==> src/rtl/ivar_sequencer.sv <==
// rtl/ivar_sequencer.sv - loop iteration-variable sequencer with valid/ready output
//
// Purpose: accepts a loop request (lb, ub, step), then produces the
// iteration values lb, lb+step, ... up to the largest value <= ub. Each
// value is offered on a valid/ready handshake. A one-cycle done pulse
// marks loop completion.
//
// Ports:
//   clk, rst            clock, synchronous active-high reset
//   start               one-cycle loop request (honoured only in IDLE)
//   ivar_lb/ub/step     first value, inclusive signed bound, unsigned increment
//   ivar_ready          consumer accepts the current ivar
//   ivar/ivar_valid     current iteration value and its valid flag
//   ivar_last           current value is the final iteration
//   busy                loop in progress (RUN)
//   done                one-cycle completion pulse
module ivar_sequencer #(
  parameter int ITERATION_VARIABLE_WIDTH = 16
) (
  input  logic                                       clk,
  input  logic                                       rst,
  input  logic                                       start,
  input  logic signed [ITERATION_VARIABLE_WIDTH-1:0] ivar_lb,
  input  logic signed [ITERATION_VARIABLE_WIDTH-1:0] ivar_ub,
  input  logic        [ITERATION_VARIABLE_WIDTH-1:0] ivar_step,
  input  logic                                       ivar_ready,
  output logic signed [ITERATION_VARIABLE_WIDTH-1:0] ivar,
  output logic                                       ivar_valid,
  output logic                                       ivar_last,
  output logic                                       busy,
  output logic                                       done
);

  localparam int W  = ITERATION_VARIABLE_WIDTH;
  localparam int XW = W + 2;

  typedef enum logic [1:0] {
    S_IDLE = 2'd0,
    S_RUN  = 2'd1,
    S_FIN  = 2'd2
  } state_t;

  state_t                state_q, state_d;
  logic signed [W-1:0]   ivar_q, ivar_d;
  logic signed [W-1:0]   ub_q, ub_d;
  logic        [W-1:0]   step_q, step_d;
  logic                  valid_q, valid_d;
  logic                  last_q, last_d;
  logic                  busy_q, busy_d;
  logic                  done_q, done_d;

  // Extended-width operands: lb/ub/ivar sign-extended, step zero-extended,
  // so value+step never wraps and the compare against ub stays exact.
  logic signed [XW-1:0]  lb_in_x, ub_in_x, step_in_x;
  logic signed [XW-1:0]  ub_q_x, step_q_x, nxt_x;
  logic signed [XW-1:0]  sum_start_x, sum_next_x;
  logic signed [W-1:0]   nxt_w;
  logic                  last_start, last_next;

  always_comb begin
    lb_in_x     = {{2{ivar_lb[W-1]}}, ivar_lb};
    ub_in_x     = {{2{ivar_ub[W-1]}}, ivar_ub};
    step_in_x   = {2'b00, ivar_step};
    ub_q_x      = {{2{ub_q[W-1]}}, ub_q};
    step_q_x    = {2'b00, step_q};

    // A zero step would repeat lb forever; it is a single-iteration loop.
    sum_start_x = lb_in_x + step_in_x;
    last_start  = (sum_start_x > ub_in_x) || (ivar_step == '0);

    // Only used when the current beat is not last, so ivar+step <= ub and
    // the W-bit sum cannot wrap. The following beat's last flag is
    // precomputed here so ivar_last can be a plain register.
    nxt_w       = W'(ivar_q + step_q);
    nxt_x       = {{2{nxt_w[W-1]}}, nxt_w};
    sum_next_x  = nxt_x + step_q_x;
    last_next   = sum_next_x > ub_q_x;
  end

  always_comb begin
    state_d = state_q;
    ivar_d  = ivar_q;
    ub_d    = ub_q;
    step_d  = step_q;
    valid_d = 1'b0;
    last_d  = 1'b0;
    busy_d  = 1'b0;
    done_d  = 1'b0;

    case (state_q)
      S_IDLE: begin
        if (start) begin
          ub_d   = ivar_ub;
          step_d = ivar_step;
          ivar_d = ivar_lb;
          if (lb_in_x <= ub_in_x) begin
            state_d = S_RUN;
            valid_d = 1'b1;
            last_d  = last_start;
            busy_d  = 1'b1;
          end else begin
            // Empty loop: no beats, completion reported straight away.
            state_d = S_FIN;
            done_d  = 1'b1;
          end
        end
      end

      S_RUN: begin
        valid_d = 1'b1;
        last_d  = last_q;
        busy_d  = 1'b1;
        if (ivar_ready) begin
          if (last_q) begin
            state_d = S_FIN;
            valid_d = 1'b0;
            last_d  = 1'b0;
            busy_d  = 1'b0;
            done_d  = 1'b1;
          end else begin
            ivar_d = nxt_w;
            last_d = last_next;
          end
        end
      end

      S_FIN: begin
        state_d = S_IDLE;
      end

      default: begin
        state_d = S_IDLE;
      end
    endcase
  end

  always_ff @(posedge clk) begin
    if (rst) begin
      state_q <= S_IDLE;
      ivar_q  <= '0;
      ub_q    <= '0;
      step_q  <= '0;
      valid_q <= 1'b0;
      last_q  <= 1'b0;
      busy_q  <= 1'b0;
      done_q  <= 1'b0;
    end else begin
      state_q <= state_d;
      ivar_q  <= ivar_d;
      ub_q    <= ub_d;
      step_q  <= step_d;
      valid_q <= valid_d;
      last_q  <= last_d;
      busy_q  <= busy_d;
      done_q  <= done_d;
    end
  end

  assign ivar       = ivar_q;
  assign ivar_valid = valid_q;
  assign ivar_last  = last_q;
  assign busy       = busy_q;
  assign done       = done_q;

endmodule

==> config.mk <==
export PLATFORM = ihp-sg13g2
export DESIGN_NAME = ivar_sequencer
export DESIGN_NICKNAME = d
export VERILOG_FILES = /design/src/rtl/ivar_sequencer.sv
export SDC_FILE = /design/constraint.sdc
export NUM_CORES = 1
export LEC_CHECK = 0
export ABC_CLOCK_PERIOD_IN_PS = 2700
export BUFFER_PORTS_ARGS = -buffer_cell sg13g2_buf_2
export CAP_MARGIN = 15
export CORE_AREA = 20 20 167 170
export CTS_CLUSTER_DIAMETER = 80
export DETAILED_ROUTE_END_ITERATION = 10
export DIE_AREA = 0 0 187 190
export GPL_TIMING_DRIVEN = 0
export PLACE_DENSITY = 0.79
export SYNTH_ARGS = -nofsm -noshare
export SYNTH_HDL_FRONTEND = slang
export SYNTH_SLANG_ARGS = --single-unit
==> constraint.sdc <==
create_clock -name clk -period 2.7 [get_ports clk]
set_clock_uncertainty 0.05 [all_clocks]
set_input_delay 0.27 -clock clk [delete_from_list [all_inputs] [get_ports clk]]
set_output_delay 0.27 -clock clk [all_outputs]
set_load 0.1 [all_outputs]
# [Word level (Yosys, flattened, before mapping)]
# Cells that the tools add are included.
[totals] reg_bits=53 in_bits=52
[classes] add_sub_neg=3 mux=24 n_lt_le_gt_ge=3 eq_ne=5 reduce_logical=7
[op_table] cell="$mux 16" n=3
[op_table] cell="$add 16x17->18" n=2
[op_table] cell="$gt 18x16->1" n=2
[op_table] cell="$pmux 16 s2" n=1
[op_table] cell="$add 16x16->16" n=1
[op_table] cell="$le 16x16->1" n=1
[op_table] cell="$logic_not 16->1" n=1
[op_table] cell="$mux 1" n=12
[op_table] cell="$mux 2" n=4
[op_table] cell="$ne 2x2->1 const B" n=4
[op_table] cell="$pmux 1 s2" n=3
[op_table] cell="$pmux 2 s2" n=1
[op_table] cell="$reduce_and 4->1" n=1
[op_table] cell="$reduce_and 3->1" n=1
[op_table] cell="$eq 2x1->1 const B" n=1
[op_table] cell="$logic_not 2->1" n=1
[op_table] cell="$reduce_and 2->1" n=1
[op_table] cell="$reduce_bool 2->1" n=1
[op_table] cell="$logic_or 1x1->1" n=1

# [Logic depth before layout (Yosys ltp)]
# Gate-level depths: netlist of run 1.
[depth] depth_word=6 mapped_depth=22

# [Worst setup path before layout of run 1]
# OpenSTA, ideal clock, no wires.
[synth_timing] kind="register to register" from="register ivar_q[2], in the netlist ivar[2]" to="register last_q, in the netlist ivar_last" setup_slack_ps=-509 arrival_time_ps=3037 stages_incl_launch_ff=22 t_required_ps=2528 path_cell_list="dfrbpq_1 buf_8 buf_4 nand3b_1 nand2_1 a221oi_1 buf_2 a22oi_1 or4_1 a21o_1 buf_4 and3_1 a221oi_1 a21o_1 mux2_1 nor4_1 a22oi_1 a221oi_1 or4_1 a21oi_2 a221oi_1 o21ai_1"
[synth_via] elab_chain_cells=6
[synth_rtl] item="start, declared" line_no="44" text="logic signed [W-1:0] ivar_q, ivar_d;"
[synth_rtl] item="start signal, assigned" line_no="149" text="ivar_q <= ivar_d;"
[synth_rtl] item="$add 16x16->16" line_no="74" text="nxt_w = W'(ivar_q + step_q);"
[synth_rtl] item="$add 16x17->18" line_no="76" text="sum_next_x = nxt_x + step_q_x;"
[synth_rtl] item="$gt 18x16->1" line_no="77" text="last_next = sum_next_x > ub_q_x;"
[synth_rtl] item="$mux 1" line_no="114" text="if (last_q) begin"
[synth_rtl] item="$mux 1" line_no="113" text="if (ivar_ready) begin"
[synth_rtl] item="$pmux 1 s2" line_no="90" text="case (state_q)"
[synth_rtl] item="end signal, assigned" line_no="153" text="last_q <= last_d;"
[synth_rtl] item="end, declared" line_no="48" text="logic last_q, last_d;"
# Every way passes these cells. The select of a mux whose other input is x is not followed.
# A chain may end at the register's enable or synchronous reset.

# [Final worst setup path of run 1]
[layout_timing] from="register ivar_q[1], in the netlist ivar[1]" to="register last_q, in the netlist ivar_last"
# Same word-level chain as after synthesis.

==> impl_metrics.json, run 1 <==
{
  "crit_top_cell": "buf_2",
  "preCtsSetupSlack_ps": -1060,
  "tap-cell-count": 0,
  "wl_per_cell_um": 24.6,
  "grt_util_all_layers_pct": 11.6,
  "critical_path_required_ps": 2710,
  "post_synth.cell_area_avg_um2": 11.7,
  "max_ir_drop_vdd_mv": 4.06,
  "grt_overflow": 0,
  "route.metal4.wl_um": 2940,
  "fraction_of_final_layout_cells_with_drive_strength_greater_than_1_pct": 12.2,
  "cts_root_buffer": "buf_8",
  "power_per_cell_area_nw_per_um2": 225,
  "path_max_fanout": 8,
  "syn_area_um2": 12100,
  "nature_of_the_critical_path_startpoint": "flip-flop",
  "rr_worst_depth": 26,
  "final.setup.tns_ps": -906,
  "rr_endpoint": "ivar_last",
  "postRouteAntennaNets": 0,
  "start_util_pct": 57.4,
  "syn_inst": 1036,
  "tritoncts": "built",
  "cp.arrival_ps": 3240,
  "worst_path_max_delay_cell": "dfrbpq_2",
  "wl_um": 31500,
  "worst_setup_path_end_kind": "flip-flop",
  "min_path_cells": 3,
  "result_of_the_run": "complete, but fails checks",
  "yosys.cell_types.count": 40,
  "final_net_count": 1330,
  "tritoncts.num_buffers": 9,
  "first_pass_iters": 5,
  "initialDrtViolationCount": 722,
  "placementRows": 38,
  "final-hold-violation-count": 0,
  "max-slew-margin-rel_pct": 86.5,
  "metal3WireLength_um": 14100,
  "period_minus_slack_ps": 3230,
  "grt_max_degree": 9,
  "hold-worst-slack_ps": 238,
  "power.leakage_nw": 489,
  "clk_pin_slew_ps": 30,
  "hpwl_um": 23700,
  "htree_levels": 3,
  "die_width_um": 187,
  "setup_repair_after_global_routing_missed_its_margin": "true",
  "r2r_start": "ivar[1]",
  "drv_fanout": 0,
  "yosysWarnings": 1,
  "grt_antenna_before_repair": 0,
  "layout-area-overhead-vs-synth_pct": 19.1,
  "fmax_mhz": 310,
  "postSynthRegisterBits": 53,
  "ys_dominant_reg_cell": "dfrbpq_1",
  "full_die_area_um2": 35500,
  "cts.sinks": 53,
  "critical_path_start_end_classification": "flip-flop to flip-flop",
  "violations": "setup timing",
  "clk_latency_ps": 180,
  "global_route_wire_length_before_repair_um": 48600,
  "hold_end": "ub_q[12]",
  "wl_metal2_um": 14500,
  "setup_viol": 3,
  "post-route-period-util_pct": 120,
  "fp.coreArea_um2": 21000,
  "min-delay-path-class": "input pin to flip-flop",
  "r2r_slack_ps": -530,
  "setup_ws_ps": -528,
  "slowest_delay_ps": 220,
  "grt_pass1_vias": 7660,
  "antenna_cells": 0,
  "timing_max_transition_violations_final": 0,
  "design_power_total_mw": 3.24,
  "remaining_design_rule_violation_count": 0,
  "total_number_of_vias": 8356,
  "ys_seq_area_share_pct": 21.5,
  "layout.cells.most_common": "buf_1",
  "worst_slew_pin_slew_ps": 338,
  "chipHeight_um": 190,
  "io_buffer_count": 43,
  "finalWeightedCongestion": 0.530,
  "hold_path.startpoint": "ivar_ub[12]",
  "io-pin-count": 72,
  "routed_via_density": 6.51,
  "maxCapViolCount": 0,
  "cts-root-to-sink-buffers": 2,
  "layout.cells.most_common_list": "buf_1, nand2_1, a21oi_1",
  "postCtsHoldBufs": 0
}
-- through the flow --
step           cells  util, %  cell area, µm²
6_report        1283     68.4           14400
2_1_floorplan   1088        -           12500
4_1_cts         1260     67.2           14100
3_5_place_dp    1181     63.0           13300
5_1_grt         1283     68.4           14400
3_3_place_gp    1131     61.3           12900
-- cell usage after synthesis (all sizes together), types with 19 or more instances --
library cell    n  share of area, %
o21ai          90               6.8
a21oi         109               8.3
nor4           20               1.8
nor2           96               5.9
nand2         151               9.1
a221oi         35               4.2
buf           102               9.0
dfrbpq         53                21
nand3          44               3.3
xnor2          46               5.5
a22oi          25               2.2
nor3           39               3.0
nor2b          19               1.4
inv            43               2.0
xor2           19               2.3
and2           23               1.7
nand2b         32               2.4
-- timing repair --
action,CTS,global route
resized for setup,59,17
pin swaps,54,46
setup buffers,71,28
endpoints found under the setup margin,6,4
-- sequential cells by signal (all words and copies together), names as in the netlist --
register / flops
state_q: 2
busy: 1
ivar_last: 1
ub_q: 16
done: 1
ivar: 16
step_q: 16
-- worst max path at each step --
stage / from / to / slack (ps) / cells past startpoint
after floorplan: ivar[0] / ivar_last / -210 / 20
after global placement: ivar_step[0] / ivar_last / -480 / 19
after detailed placement: step_q[0] / ivar_last / -1060 / 25
after CTS: step_q[0] / ivar_last / -300 / 22
after global routing: ivar[1] / ivar_last / -720 / 24
final: ivar[1] / ivar_last / -530 / 26
-- metal layers --
| metal | part of all wire, % | track usage (%) |
|---|---|---|
| Metal4 | 9.3 | 0.583 |
| Metal2 | 46 | 28.4 |
| Metal5 | 0.20 | 0 |
| Metal3 | 45 | 18.5 |
-- worst max-delay path, delay by kind of cell, from the launching register on --
kind            cells  cell delay [ps]
flops               1              220
buf+inv             9              910
simple gates        8              760
xor+xnor            1              140
compound gates      8             1010
-- report_power, final --
part | total (mW) | switching [mW] | internal, mW
combinational | 1.53 | 0.946 | 0.581
clock | 0.483 | 0.217 | 0.266
sequential | 1.23 | 0.0453 | 1.18
-- area by class of cell --
| class | count | area, µm² |
|---|---|---|
| sequential | 53 | 2610 |
| clock inverter | 3 | 16.3 |
| buffer | 93 | 916 |
| tie | 53 | 385 |
| fill | 1125 | 6650 |
| multi-input combinational | 837 | 8230 |
| inverter | 43 | 245 |
| clock buffer | 13 | 241 |
| timing repair buffer | 188 | 1740 |
-- cells by family (layout without fill, tap and decap cells) --
kind of cell,Yosys count,in the layout,share of synthesized area (%)
AO/OA/AOI/OAI,274,274,23.1
flip-flops,53,53,21.5
buffers and inverters,145,340,11.0
XOR/XNOR,65,65,7.81
multiplexers,9,9,1.35
other,1,53,0.0601
AND/OR/NAND/NOR,489,489,35.1
No activity file was read; power rests on OpenSTA's default activity.
==> inputs of run 2 (changes only) <==
--- a/config.mk
+++ b/config.mk
@@ -15,3 +15,3 @@
 export GPL_TIMING_DRIVEN = 0
-export PLACE_DENSITY = 0.79
+export PLACE_DENSITY_LB_ADDON = 0.15
 export SYNTH_ARGS = -nofsm -noshare
==> constraint.sdc (replaced) <==
create_clock -name clk -period 2.7 [get_ports clk]
set_clock_uncertainty 0.05 [all_clocks]
set_input_delay 0.54 -clock clk [delete_from_list [all_inputs] [get_ports clk]]
set_output_delay 0.54 -clock clk [all_outputs]
set_load 0.1 [all_outputs]
==> impl_metrics.json, run 2 (synthesis results as in run 1) <==
{
  "result_of_the_run": "complete, but fails checks",
  "violations": "setup timing",
  "max-slew-margin-rel_pct": 87.8,
  "setup_viol": 3,
  "place_area_um2": 13300,
  "cp.arrival_ps": 3180,
  "preCtsSetupSlack_ps": -1190,
  "layout.cells.most_common_list": "buf_1, nand2_1, a21oi_1",
  "routed_via_density": 6.29,
  "start_util_pct": 57.4,
  "grt_util_all_layers_pct": 11.5,
  "postRouteAntennaNets": 0,
  "worst_setup_path_end_kind": "flip-flop",
  "placementRows": 38,
  "clk_latency_ps": 180,
  "worst_path_max_delay_cell": "dfrbpq_2",
  "min-delay-path-class": "flip-flop to flip-flop",
  "wl_um": 30800,
  "slowest_delay_ps": 230,
  "fmax_mhz": 315,
  "global_route_wire_length_before_repair_um": 47700,
  "tap-cell-count": 0,
  "critical_path_required_ps": 2710,
  "worst_slew_pin_slew_ps": 307,
  "crit_top_cell": "buf_1",
  "tritoncts.num_buffers": 9,
  "r2r_slack_ps": -470,
  "remaining_design_rule_violation_count": 0,
  "fp.coreArea_um2": 21000,
  "timing_max_transition_violations_final": 0,
  "drv_fanout": 0,
  "initialDrtViolationCount": 467,
  "grt_overflow": 0,
  "max_ir_drop_vdd_mv": 8.71,
  "finalInstanceArea_um2": 14100,
  "antenna_cells": 0,
  "first_pass_iters": 5,
  "cts-root-to-sink-buffers": 2,
  "wl_per_cell_um": 24.5,
  "die_width_um": 187,
  "io_buffer_count": 43,
  "cts.sinks": 53,
  "fraction_of_final_layout_cells_with_drive_strength_greater_than_1_pct": 11.6,
  "grt_pass1_vias": 7414,
  "maxCapViolCount": 0,
  "period_minus_slack_ps": 3170,
  "setup_repair_after_global_routing_missed_its_margin": "true",
  "power_per_cell_area_nw_per_um2": 225,
  "path_max_fanout": 8,
  "final_net_count": 1305,
  "tritoncts": "built",
  "power.leakage_nw": 491,
  "clk_pin_slew_ps": 30,
  "final-hold-violation-count": 0,
  "layout.cells.most_common": "buf_1",
  "full_die_area_um2": 35500,
  "io-pin-count": 72,
  "setup_ws_ps": -474,
  "nature_of_the_critical_path_startpoint": "flip-flop",
  "htree_levels": 3,
  "grt_max_degree": 9,
  "finalWeightedCongestion": 0.537,
  "layout-area-overhead-vs-synth_pct": 16.4,
  "chipHeight_um": 190,
  "cts_root_buffer": "buf_8",
  "hpwl_um": 24200,
  "critical_path_start_end_classification": "flip-flop to flip-flop",
  "post-route-period-util_pct": 118,
  "grt_antenna_before_repair": 0,
  "total_number_of_vias": 7909
}
## run 2: changes by cell type in the layout (fill, tap and decap cells not counted), sizes merged
cell  delta
buf     -25
## run 2: worst max-delay path, delay by kind of cell (launching register included)
| kind | cells | cell delay, ps |
|---|---|---|
| DFF | 1 | 230 |
| xor gates and xnor gates | 1 | 90 |
| and+or+nand+nor | 8 | 740 |
| AOI/OAI and AO/OA | 8 | 930 |
| buffers and inverters | 11 | 990 |
## run 2: where the power goes
part           switching, mW  internal [mW]  total, mW
Clock                  0.226          0.266      0.493
Sequential            0.0473           1.18       1.23
Combinational          0.914          0.535       1.45
## run 2: per-stage QoR
| step | std cells | TNS (ps) | utilization, % | power, mW | hold slack (ps) |
|---|---|---|---|---|---|
| floorplan | 1088 | -252 | - | 2.27 | 225 |
| global placement | 1131 | -904 | 61.4 | 2.53 | 239 |
| detailed placement | 1181 | -3650 | 63.1 | 2.60 | 241 |
| CTS | 1239 | -781 | 66.3 | 3.13 | 250 |
| global route | 1258 | -1590 | 66.9 | 3.34 | 276 |
| finish | 1258 | -805 | 66.9 | 3.17 | 252 |
## run 2: area by class of cell
| cell class | count | area [µm²] |
|---|---|---|
| multi-input combinational | 837 | 8210 |
| fill | 1205 | 6970 |
| sequential | 53 | 2610 |
| timing repair buffer | 163 | 1450 |
| buffer | 93 | 898 |
| tie | 53 | 385 |
| inverter | 43 | 245 |
| clock buffer | 13 | 241 |
| clock inverter | 3 | 16.3 |
## run 2: metal layers
layer	GRT usage (%)	routed length [µm]
Metal2	27.7	14900
Metal3	18.8	14100
Metal4	0.298	1850
Metal5	0	2
## run 2: timing repair
action / CTS / global route
pin swaps: 38 / 32
hold buffers: 0 / 0
endpoints found under the setup margin: 6 / 5
gates resized for setup: 55 / 11
setup buffers: 50 / 24
## run 2: path summary, 6_finish.rpt
check                                 end  startpoint  cells past startpoint
worst max-delay path            ivar_last   step_q[1]                     28
worst min-delay path              ub_q[0]     ub_q[0]                      2
worst max register to register  ivar_last   step_q[1]                     28
worst min register to register    ub_q[0]     ub_q[0]                      2
==> inputs of run 3 (changes only) <==
- ABC_CLOCK_PERIOD_IN_PS: 2700 -> 3240
- CORE_AREA: 20 20 167 170 -> 20 20 163 166
- DIE_AREA: 0 0 187 190 -> 0 0 183 186
- RECOVER_POWER: unset -> 25
- SLEW_MARGIN: unset -> 0
- clock period: 2.7 -> 3.24 ns (I/O delays scaled with it)
==> impl_metrics.json, run 3 (synthesis results as in run 1) <==
{
  "result_of_the_run": "finished clean",
  "grt_overflow": 0,
  "cts_root_buffer": "buf_8",
  "clk_pin_slew_ps": 40,
  "final_core_utilization_pct": 70.6,
  "hpwl_um": 23800,
  "cp.arrival_ps": 3140,
  "routed_via_density": 6.45,
  "final-hold-violation-count": 0,
  "worst_path_max_delay_cell": "or4_1",
  "layout-area-overhead-vs-synth_pct": 16.5,
  "final_net_count": 1307,
  "hold-worst-slack_ps": 264,
  "remaining_design_rule_violation_count": 0,
  "fraction_of_final_layout_cells_with_drive_strength_greater_than_1_pct": 11.1,
  "cts-root-to-sink-buffers": 2,
  "design_power_total_mw": 2.63,
  "critical_path_buf_inv_count": 5,
  "cts.sinks": 53,
  "nature_of_the_critical_path_startpoint": "flip-flop",
  "timing_max_transition_violations_final": 0,
  "max_ir_drop_vdd_mv": 4.01,
  "max-slew-margin-rel_pct": 83.1,
  "wl_um": 30800,
  "tap-cell-count": 0,
  "start_util_pct": 60.6,
  "clock_power_share_pct": 15.1,
  "postRouteAntennaNets": 0,
  "min-delay-path-class": "flip-flop to flip-flop",
  "worst_setup_path_end_kind": "flip-flop",
  "seq_power_share_pct": 39.0,
  "cp_cell_sequence": "buf_8, nand2_2, o21ai_1, buf_4, a21o_2, a221oi_1, buf_4, buf_8, or3_2, a21o_1, a221oi_1, buf_1, nor2_2, o21ai_1, and2_1, xnor2_1, xnor2_1, a221oi_1, or4_1, a21oi_2, a221oi_1, o21ai_1",
  "period_minus_slack_ps": 3140,
  "grt_pass1_vias": 7444,
  "io-pin-count": 72,
  "wl_metal2_um": 14400,
  "tritoncts": "built",
  "global_route_wire_length_before_repair_um": 47000,
  "p_int_mw": 1.64,
  "total_number_of_vias": 8107,
  "power.leakage_nw": 431,
  "critical_path_required_ps": 3240,
  "placementRows": 37,
  "power_per_cell_area_nw_per_um2": 187,
  "setup_viol": 0,
  "route.metal4.wl_um": 2440,
  "grt_antenna_before_repair": 0,
  "share_comb_of_total_power_pct": 46.0,
  "initialDrtViolationCount": 851,
  "fmax_mhz": 318,
  "io_buffer_count": 43,
  "worst_slew_pin_slew_ps": 425,
  "postCtsHoldBufs": 0,
  "crit_top_cell": "a221oi_1",
  "layout.cells.most_common_list": "buf_1, nand2_1, a21oi_1",
  "first_pass_iters": 4,
  "maxCapViolCount": 0,
  "antenna_cells": 0,
  "critical_path_start_end_classification": "flip-flop to flip-flop",
  "full_die_area_um2": 34000,
  "finalWeightedCongestion": 0.518,
  "grt_max_degree": 9,
  "path_max_fanout": 7,
  "grt_util_all_layers_pct": 11.8,
  "clk_latency_ps": 180,
  "critical-path-top-delay-family": "compound AO/OA/AOI/OAI gates",
  "die_width_um": 183,
  "setup_repair_after_global_routing_missed_its_margin": "true",
  "switchingPower_mw": 0.985,
  "layout.cells.most_common": "buf_1",
  "htree_levels": 3,
  "post-route-period-util_pct": 96.9,
  "chipHeight_um": 186,
  "wl_per_cell_um": 24.5,
  "netSwitchingFraction_pct": 37.5,
  "tritoncts.num_buffers": 9,
  "fp.coreArea_um2": 19900,
  "drv_fanout": 0,
  "slowest_delay_ps": 240,
  "r2r_slack_ps": 100,
  "metal3WireLength_um": 13900
}
run 3: cell count changes in the layout (fill, tap and decap cells not counted), moves of 3 or more:
cell / delta
buf_2: -6
buf_4: +4
dfrbpq_1: +3
dfrbpq_2: -3
run 3: power groups by stage:
stage	clock, mW	sequential (mW)	combinational [mW]
final	0.395	1.02	1.21
after global routing	0.420	1.03	1.31
after CTS	0.395	1.02	1.15
after detailed placement	0	1.03	1.12
after global placement	0	1.02	1.07
after floorplan	0	1.14	0.739
run 3: layout make-up:
class / instances / area [µm²]
clock buffer: 9 / 212
buffer: 94 / 925
timing repair buffer: 164 / 1480
fill: 1069 / 5860
multi-input combinational: 837 / 8210
clock inverter: 3 / 16.3
inverter: 43 / 245
sequential: 53 / 2610
tie: 53 / 385
run 3: worst paths after layout:
path | from | end | cells after the start
max reg2reg | step_q[0] | ivar_last | 22
max | step_q[0] | ivar_last | 22
min reg2reg | ub_q[0] | ub_q[0] | 2
min | ub_q[0] | ub_q[0] | 2
run 3: per-layer routing:
layer | global-route usage, % | share of wire, % | vias to the layer above
Metal1 | - | - | 4010
Metal2 | 29.1 | 47 | 3664
Metal3 | 19.0 | 45 | 426
Metal4 | 0.336 | 7.9 | 7
Metal5 | 0 | 0.17 | -
run 3: worst reg2reg max path: cells and delay by family, from the launching register on:
kind            cells  stage delay, ps
xor+xnor            2             290
flops               1             190
buf+inv             5             550
simple gates        5             690
compound gates     10            1240
run 3: per-stage QoR:
| step | worst slack (ps) | cell area (µm²) | TNS, ps | std cells |
|---|---|---|---|---|
| floorplan | 31.3 | 12500 | 0 | 1088 |
| global placement | -314 | 12800 | -314 | 1131 |
| detailed placement | -514 | 13200 | -869 | 1181 |
| CTS | 2.64 | 13700 | 0 | 1218 |
| global route | -127 | 14100 | -127 | 1256 |
| finish | 99.5 | 14100 | 0 | 1256 |
run 3: timing repair:
action	4_1_cts	5_1_grt
resized for setup	30	41
setup endpoints to repair	3	2
pin swaps	24	51
setup buffers	25	47
hold endpoints to repair	0	0
